## config.mk

```make
export PLATFORM = ihp-sg13g2
export DESIGN_NAME = fifo_drain_serializer_flat
export DESIGN_NICKNAME = d
export VERILOG_FILES = /design/src/rtl/fifo_drain_serializer_pkg.sv /design/src/rtl/fifo_drain_serializer_if.sv /design/src/rtl/fifo_drain_serializer.sv /design/src/flat_wrapper.sv
export SDC_FILE = /design/constraint.sdc
export NUM_CORES = 1
export LEC_CHECK = 0
export BUFFER_PORTS_ARGS = -buffer_cell sg13g2_buf_2
export CAP_MARGIN = 25
export CELL_PAD_IN_SITES_DETAIL_PLACEMENT = 0
export CELL_PAD_IN_SITES_GLOBAL_PLACEMENT = 1
export CORE_MARGIN = 22
export CORE_UTILIZATION = 46
export CTS_CLUSTER_SIZE = 7
export DETAILED_ROUTE_END_ITERATION = 10
export GPL_TIMING_DRIVEN = 0
export PLACE_DENSITY = 0.81
export SYNTH_ARGS = -nofsm -noshare
export SYNTH_HDL_FRONTEND = slang
export SYNTH_SLANG_ARGS = --single-unit
```

## constraint.sdc

```tcl
create_clock -name Clk -period 1 [get_ports Clk]
set_input_delay 0.1 -clock Clk [delete_from_list [all_inputs] [get_ports Clk]]
set_output_delay 0.1 -clock Clk [all_outputs]
set_load 0.005 [all_outputs]
```

## src/rtl/fifo_drain_serializer_pkg.sv

```systemverilog
`default_nettype none
// +----------------------------------------------------------------------------+
// | Package : fifo_drain_pkg                                                   |
// | Purpose : Shared types and widths for the FIFO drain serializer.           |
// |           drain_state_t - FSM encoding (IDLE, REQ, LOAD, SEND)             |
// |           BYTE_W        - width of one serialized byte                     |
// |           FIFO_W        - width of one word of the upstream FIFO           |
// | Config  : FIFO_DRAIN_PARITY_EN is not used here.                           |
// | Revision: 1.0 - initial release                                            |
// +----------------------------------------------------------------------------+
package fifo_drain_pkg;

  localparam int BYTE_W = 8;
  localparam int FIFO_W = 32;

  typedef enum logic [1:0] {
    IDLE = 2'd0,
    REQ  = 2'd1,
    LOAD = 2'd2,
    SEND = 2'd3
  } drain_state_t;

endpackage
`default_nettype wire

```

## src/rtl/fifo_drain_serializer_if.sv

```systemverilog
`default_nettype none
// +----------------------------------------------------------------------------+
// | Interface: fifo_drain_serializer_if                                        |
// | Purpose  : Bundles the FIFO read side and the byte-stream side of the      |
// |            drain serializer.                                               |
// | Signals  : EN          - block enable (gates new FIFO requests)            |
// |            fifoEMPTY   - FIFO empty flag                                   |
// |            fifoDataOut - FIFO read data, valid the cycle after fifoRD      |
// |            fifoRD      - FIFO read strobe                                  |
// |            byteOut     - serialized byte                                   |
// |            byteValid   - byteOut valid                                     |
// |            byteReady   - sink accepts byte                                 |
// |            byteLast    - final byte of the current word                    |
// |            busy        - serializer not idle                               |
// |            byteParity  - even parity of byteOut (FIFO_DRAIN_PARITY_EN)     |
// | Modports : master - the serializer; slave - its environment.               |
// | Config   : FIFO_DRAIN_PARITY_EN adds byteParity.                           |
// | Revision : 1.0 - initial release                                           |
// +----------------------------------------------------------------------------+
interface fifo_drain_serializer_if
  import fifo_drain_pkg::*;
#(
  parameter int BYTES_PER_WORD = FIFO_W / BYTE_W
) ();

  localparam int WORD_W = BYTE_W * BYTES_PER_WORD;

  logic              EN;
  logic              fifoEMPTY;
  logic [WORD_W-1:0] fifoDataOut;
  logic              fifoRD;
  logic [BYTE_W-1:0] byteOut;
  logic              byteValid;
  logic              byteReady;
  logic              byteLast;
  logic              busy;
`ifdef FIFO_DRAIN_PARITY_EN
  logic              byteParity;
`endif

  modport master (
    input  EN, fifoEMPTY, fifoDataOut, byteReady,
`ifdef FIFO_DRAIN_PARITY_EN
    output byteParity,
`endif
    output fifoRD, byteOut, byteValid, byteLast, busy
  );

  modport slave (
    output EN, fifoEMPTY, fifoDataOut, byteReady,
`ifdef FIFO_DRAIN_PARITY_EN
    input  byteParity,
`endif
    input  fifoRD, byteOut, byteValid, byteLast, busy
  );

endinterface
`default_nettype wire

```

## src/rtl/fifo_drain_serializer.sv

```systemverilog
`default_nettype none
// +----------------------------------------------------------------------------+
// | Module  : fifo_drain_serializer                                            |
// | Purpose : Pops words from a FIFO read port (RD/EMPTY) and serializes each  |
// |           word into a valid/ready byte stream.                             |
// | Ports   : Clk   - clock, all logic on posedge                              |
// |           Rst_n - asynchronous active-low reset                            |
// |           bus   - fifo_drain_serializer_if.master (FIFO + byte stream)     |
// | Params  : BYTES_PER_WORD - bytes per FIFO word                             |
// |           MSB_FIRST      - 1: most significant byte first, 0: LSB first    |
// | Config  : FIFO_DRAIN_PARITY_EN adds bus.byteParity = ^byteOut (registered).|
// | Revision: 1.0 - initial release                                            |
// +----------------------------------------------------------------------------+
module fifo_drain_serializer
  import fifo_drain_pkg::*;
#(
  parameter int BYTES_PER_WORD = 4,
  parameter bit MSB_FIRST      = 1'b1
) (
  input  logic                    Clk,
  input  logic                    Rst_n,
  fifo_drain_serializer_if.master bus
);

  localparam int WORD_W = BYTE_W * BYTES_PER_WORD;
  localparam int IDX_W  = (BYTES_PER_WORD > 1) ? $clog2(BYTES_PER_WORD) : 1;
  localparam logic [IDX_W-1:0] LAST_IDX = IDX_W'(BYTES_PER_WORD - 1);

  drain_state_t      state_d, state_q;
  logic              fifo_rd_d, fifo_rd_q;
  logic [BYTE_W-1:0] byte_out_d, byte_out_q;
  logic              byte_valid_d, byte_valid_q;
  logic              byte_last_d, byte_last_q;
  logic              busy_d, busy_q;
  logic [WORD_W-1:0] word_d, word_q;
  logic [IDX_W-1:0]  idx_d, idx_q;
`ifdef FIFO_DRAIN_PARITY_EN
  logic              parity_d, parity_q;
`endif

  // Transmit order index i maps to a byte lane of the word.
  function automatic logic [BYTE_W-1:0] pick_byte(input logic [WORD_W-1:0] w,
                                                  input logic [IDX_W-1:0]  i);
    logic [IDX_W-1:0] lane;
    lane = MSB_FIRST ? (LAST_IDX - i) : i;
    return w[int'(lane)*BYTE_W +: BYTE_W];
  endfunction

  always_comb begin
    state_d      = state_q;
    fifo_rd_d    = 1'b0;
    byte_out_d   = byte_out_q;
    byte_valid_d = byte_valid_q;
    byte_last_d  = byte_last_q;
    word_d       = word_q;
    idx_d        = idx_q;

    case (state_q)
      IDLE: begin
        if (bus.EN && !bus.fifoEMPTY) begin
          state_d   = REQ;
          fifo_rd_d = 1'b1;
        end
      end
      REQ: begin
        state_d = LOAD;
      end
      LOAD: begin
        // FIFO data is valid now; first byte goes out straight from it so
        // byteValid rises on the very next cycle.
        word_d       = bus.fifoDataOut;
        idx_d        = '0;
        byte_out_d   = pick_byte(bus.fifoDataOut, '0);
        byte_valid_d = 1'b1;
        byte_last_d  = (LAST_IDX == '0);
        state_d      = SEND;
      end
      SEND: begin
        // Without byteReady everything holds, giving stable backpressure.
        if (bus.byteReady) begin
          if (idx_q == LAST_IDX) begin
            byte_valid_d = 1'b0;
            byte_last_d  = 1'b0;
            // Chain straight into the next request to reach peak rate.
            if (bus.EN && !bus.fifoEMPTY) begin
              state_d   = REQ;
              fifo_rd_d = 1'b1;
            end else begin
              state_d = IDLE;
            end
          end else begin
            idx_d       = idx_q + 1'b1;
            byte_out_d  = pick_byte(word_q, idx_q + 1'b1);
            byte_last_d = ((idx_q + 1'b1) == LAST_IDX);
          end
        end
      end
      default: begin
        state_d = IDLE;
      end
    endcase

    busy_d = (state_d != IDLE);
  end

`ifdef FIFO_DRAIN_PARITY_EN
  assign parity_d = ^byte_out_d;
`endif

  always_ff @(posedge Clk or negedge Rst_n) begin
    if (!Rst_n) begin
      state_q      <= IDLE;
      fifo_rd_q    <= 1'b0;
      byte_out_q   <= '0;
      byte_valid_q <= 1'b0;
      byte_last_q  <= 1'b0;
      busy_q       <= 1'b0;
      word_q       <= '0;
      idx_q        <= '0;
`ifdef FIFO_DRAIN_PARITY_EN
      parity_q     <= 1'b0;
`endif
    end else begin
      state_q      <= state_d;
      fifo_rd_q    <= fifo_rd_d;
      byte_out_q   <= byte_out_d;
      byte_valid_q <= byte_valid_d;
      byte_last_q  <= byte_last_d;
      busy_q       <= busy_d;
      word_q       <= word_d;
      idx_q        <= idx_d;
`ifdef FIFO_DRAIN_PARITY_EN
      parity_q     <= parity_d;
`endif
    end
  end

  assign bus.fifoRD    = fifo_rd_q;
  assign bus.byteOut   = byte_out_q;
  assign bus.byteValid = byte_valid_q;
  assign bus.byteLast  = byte_last_q;
  assign bus.busy      = busy_q;
`ifdef FIFO_DRAIN_PARITY_EN
  assign bus.byteParity = parity_q;
`endif

endmodule
`default_nettype wire

```

## src/flat_wrapper.sv

```systemverilog
// flat-port wrapper written by rule: the top's interface ports become plain ports
module fifo_drain_serializer_flat import fifo_drain_pkg::*;
#(
  parameter int BYTES_PER_WORD = 4,
  parameter bit MSB_FIRST      = 1'b1
)
  (Clk, Rst_n, bus_EN, bus_fifoEMPTY, bus_fifoDataOut, bus_byteReady, bus_fifoRD, bus_byteOut, bus_byteValid, bus_byteLast, bus_busy);
  fifo_drain_serializer_if #(.BYTES_PER_WORD(BYTES_PER_WORD)) bus_i ();
  input  logic Clk;
  input  logic Rst_n;
  input wire logic [$bits(bus_i.EN)-1:0] bus_EN;
  input wire logic [$bits(bus_i.fifoEMPTY)-1:0] bus_fifoEMPTY;
  input wire logic [$bits(bus_i.fifoDataOut)-1:0] bus_fifoDataOut;
  input wire logic [$bits(bus_i.byteReady)-1:0] bus_byteReady;
  output wire logic [$bits(bus_i.fifoRD)-1:0] bus_fifoRD;
  output wire logic [$bits(bus_i.byteOut)-1:0] bus_byteOut;
  output wire logic [$bits(bus_i.byteValid)-1:0] bus_byteValid;
  output wire logic [$bits(bus_i.byteLast)-1:0] bus_byteLast;
  output wire logic [$bits(bus_i.busy)-1:0] bus_busy;
  assign bus_i.EN = bus_EN;
  assign bus_i.fifoEMPTY = bus_fifoEMPTY;
  assign bus_i.fifoDataOut = bus_fifoDataOut;
  assign bus_i.byteReady = bus_byteReady;
  assign bus_fifoRD = bus_i.fifoRD;
  assign bus_byteOut = bus_i.byteOut;
  assign bus_byteValid = bus_i.byteValid;
  assign bus_byteLast = bus_i.byteLast;
  assign bus_busy = bus_i.busy;
  fifo_drain_serializer #(.BYTES_PER_WORD(BYTES_PER_WORD), .MSB_FIRST(MSB_FIRST)) u_core (.Clk(Clk), .Rst_n(Rst_n), .bus(bus_i));
endmodule
```

==> flow_results.xml <==
<?xml version="1.0" encoding="UTF-8"?>
<metrics>
  <group name="run_status">
    <metric name="status" unit="">finished clean</metric>
  </group>
  <group name="timing">
    <metric name="fmax" unit="GHz">1.047</metric>
    <metric name="finalHoldViolations" unit="">0</metric>
    <metric name="final_period_minus_worst_setup_slack" unit="ns">0.9547</metric>
    <metric name="timing.max_slew.rel_slack" unit="%">89.93</metric>
    <metric name="number_of_max_fanout_violations_in_the_final_report" unit="">0</metric>
    <metric name="setup_violations" unit="">0</metric>
    <metric name="rsz0062_at_grt" unit="">yes</metric>
    <metric name="timing.final.max_slew_violations" unit="">0</metric>
    <metric name="period_utilisation_layout" unit="%">95.47</metric>
    <metric name="worst_pin_slew" unit="ns">0.2525</metric>
    <metric name="clock-skew-final" unit="ns">0.005122</metric>
  </group>
  <group name="pwr">
    <metric name="p_int" unit="uW">6488</metric>
    <metric name="portion_of_total_power_attributed_to_sequential_cells" unit="%">50.3</metric>
    <metric name="leakage" unit="uW">0.2537</metric>
    <metric name="fin_total_pwr" unit="uW">8435</metric>
    <metric name="clkPwrFrac" unit="%">8.8</metric>
    <metric name="ir_drop" unit="V">0.008301</metric>
    <metric name="power_per_cell_area" unit="nW/um^2">1690</metric>
    <metric name="power_frac_comb" unit="%">40.9</metric>
    <metric name="total_switching_power" unit="uW">1947</metric>
    <metric name="sw_frac_of_total" unit="%">23.08</metric>
  </group>
  <group name="synth">
    <metric name="synth_seq_area_share" unit="%">59.18</metric>
    <metric name="syn_area" unit="um^2">3974</metric>
    <metric name="synth-warning-count" unit="">1</metric>
    <metric name="post_synth_main_area_contributors" unit="">dfrbpq_1 59%, mux2_1 16%, mux4_1 6.7%, buf_8 4.2%, a22oi_1 2.7%</metric>
    <metric name="synth.largest_area_cell" unit="">dfrbpq_1</metric>
    <metric name="synth_cell_type_count" unit="">20</metric>
    <metric name="syn-instance-count" unit="">157</metric>
    <metric name="avg_inst_size_synth" unit="um^2">25.31</metric>
    <metric name="yosys_register_bits" unit="">48</metric>
    <metric name="synth_flop_cell" unit="">dfrbpq_1</metric>
    <metric name="synth_top_area_share" unit="%">59.18</metric>
    <metric name="synth_most_common_cell" unit="">dfrbpq_1</metric>
    <metric name="most_frequent_cells_after_synthesis" unit="">48 x dfrbpq_1, 34 x mux2_1, 12 x nand2_1, 10 x a22oi_1</metric>
    <metric name="synthesized_nets" unit="">194</metric>
  </group>
  <group name="flow_run">
    <metric name="cap_viol_max_count" unit="">0</metric>
  </group>
  <group name="finish">
    <metric name="multiInputGateArea" unit="um^2">1377</metric>
    <metric name="antennaDiodeCount" unit="">0</metric>
    <metric name="seq_area" unit="um^2">2355</metric>
    <metric name="final_layout_size_suffix_gt1_share" unit="%">35.17</metric>
    <metric name="layout.filler_cells" unit="">424</metric>
    <metric name="final_net_count" unit="">275</metric>
    <metric name="finalCoreUtilization" unit="%">59.39</metric>
    <metric name="synthToLayoutAreaGrowth" unit="%">25.62</metric>
    <metric name="finalNonFillerCells" unit="">236</metric>
  </group>
  <group name="place">
    <metric name="gp_congestion" unit="">0.5192</metric>
    <metric name="total_placed_cells_including_tap_cells" unit="">223</metric>
    <metric name="placement.io_buffers" unit="">48</metric>
    <metric name="hpwlAfterDp" unit="mm">6.035</metric>
  </group>
  <group name="route">
    <metric name="route.detailed.wl_per_inst" unit="um">33.85</metric>
    <metric name="vias_per_cell" unit="">6.301</metric>
    <metric name="drt_pre_antenna_iters" unit="">4</metric>
    <metric name="remaining_drc_errors" unit="">0</metric>
    <metric name="detailroute.via_count" unit="">1487</metric>
    <metric name="drt-initial-drc-count" unit="">92</metric>
    <metric name="route.final.wire_length" unit="mm">7.989</metric>
    <metric name="ant_nets" unit="">0</metric>
  </group>
  <group name="die">
    <metric name="area_of_the_core" unit="um^2">8404</metric>
    <metric name="die-area" unit="um^2">18750</metric>
    <metric name="pin_count" unit="">49</metric>
    <metric name="initial_utilization" unit="%">47.28</metric>
    <metric name="dieHeight" unit="um">136.9</metric>
    <metric name="die_width" unit="um">136.9</metric>
    <metric name="placement_rows" unit="">24</metric>
    <metric name="n_tap_cell" unit="">0</metric>
  </group>
  <group name="clocking">
    <metric name="cts_sinks" unit="">48</metric>
    <metric name="clock_tree.root_cell" unit="">buf_4</metric>
    <metric name="clkTransAtPathRegs" unit="ns">0.05</metric>
    <metric name="htreeDepth" unit="">3</metric>
    <metric name="clock_tree_from_tritoncts" unit="">built</metric>
    <metric name="worst_skew_pair.late_latency" unit="ns">0.23</metric>
    <metric name="buffers_from_clock_root_to_sink_at_most" unit="">2</metric>
    <metric name="hold_buffers" unit="">0</metric>
    <metric name="cts_buffers" unit="">9</metric>
  </group>
  <group name="grt">
    <metric name="maximum_number_of_pins_on_one_net_before_global_route_repair" unit="">9</metric>
    <metric name="initial_antenna_violation_count" unit="">0</metric>
    <metric name="global_route.overflow_total" unit="">0</metric>
    <metric name="grt_first_pass_wirelength" unit="mm">12.16</metric>
    <metric name="globalRouteTotalUtil" unit="%">6.113</metric>
    <metric name="first_global_vias" unit="">1678</metric>
  </group>
  <group name="setup_path">
    <metric name="critical_setup_path_kind" unit="">reg2reg</metric>
    <metric name="timing.critical_path.slowest_cell_delay" unit="ns">0.19</metric>
    <metric name="worst-endpoint-arrival" unit="ns">1.07</metric>
    <metric name="timing.critical_path.from_type" unit="">flip-flop</metric>
    <metric name="worstPathBufferInverterCount" unit="">6</metric>
    <metric name="worst_path_most_repeated_cell" unit="">buf_8</metric>
    <metric name="timing.critical_path.cells" unit="">buf_8 -&gt; buf_16 -&gt; inv_2 -&gt; nor2_2 -&gt; buf_8 -&gt; buf_8 -&gt; buf_16 -&gt; mux2_1</metric>
    <metric name="worst_ep_required_time" unit="ns">1.11</metric>
    <metric name="critical_path.top_delay_family" unit="">buffers and inverters</metric>
    <metric name="cp_slowest_cell" unit="">dfrbpq_2</metric>
    <metric name="worst-path-max-fanout" unit="">8</metric>
    <metric name="nature_of_the_critical_path_endpoint" unit="">flip-flop</metric>
  </group>
  <group name="min_path">
    <metric name="hold_class" unit="">in2reg</metric>
  </group>
</metrics>
[timing repair]
action | 4_1_cts | 5_1_grt
endpoints found under the hold margin | 0 | 0
endpoints found under the setup margin | 46 | 35
pin swaps | 3 | 6
gates resized for setup | 25 | 12
setup buffers | 5 | 1
[state kept, by name, indices dropped and copies added, names as in the netlist]
register,cells
u_core.bus.byteLast,1
u_core.idx_q,2
u_core.word_q,32
u_core.bus.byteOut,8
u_core.bus.fifoRD,1
u_core.bus.busy,1
u_core.bus.byteValid,1
u_core.state_q,2
[cells in the final DEF, fill, tap and decap left out, drive strengths merged, types with 3 or more instances in the layout]
cell type,n
mux2,34
nand2b,4
dfrbpq,48
a22oi,10
inv,5
nand3b,7
nand2,12
o21ai,7
nand3,3
nor2,4
mux4,7
buf,90
[logic make-up after synthesis]
family / synth area share (%)
muxes: 22.24
AOI/OAI and AO/OA: 4.877
and+or+nand+nor: 7.535
buffers and inverters: 6.165
DFF: 59.18
[worst paths after layout]
check	to	from	depth (start not counted)	slack [ns]
setup / recovery	u_core.word_q[23]	u_core.state_q[1]	8	0.05
hold / removal	u_core.word_q[1]	bus_fifoDataOut[1]	2	0.06
setup reg to reg	u_core.word_q[23]	u_core.state_q[1]	8	0.05
hold reg to reg	u_core.bus.byteLast	u_core.bus.byteLast	2	0.31
max in group asynchronous	u_core.bus.fifoRD	Rst_n	3	0.48
min in group asynchronous	u_core.state_q[1]	Rst_n	2	0.20
[routing by layer]
metal	routed length, um	GRT usage (%)
Metal5	0	0
Metal4	122	0.1228
Metal3	3435	8.985
Metal2	4432	16.28
[cell type report]
type / count / area share (%)
plain buffers: 10 / 3.890
repair buffers: 71 / 18.14
flip-flops and latches: 48 / 47.18
clock buffers: 9 / 2.617
multi-input cells: 93 / 27.59
inverters: 5 / 0.5816
[metrics by stage]
stage	TNS [ns]	hold WS [ns]	area [um^2]	setup slack (ns)
global route	-0.003132	0.02673	4991	-0.003132
global placement	-0.1807	0.2894	4409	-0.03135
detailed placement	-14.21	0.2897	4540	-0.4336
CTS	0	0.04732	4852	0.006264
finish	0	0.05927	4991	0.04534
floorplan	0	0.1970	3974	0.1403
[power groups by stage]
stage          clock, uW  sequential [uW]  combinational, uW
2_1_floorplan          0             4160               2080
3_3_place_gp           0             4220               2630
3_5_place_dp           0             4260               2810
4_1_cts              755             4220               3190
5_1_grt              838             4310               3680
6_report             738             4250               3450
Note: power is estimated with default switching activity, not from simulation.
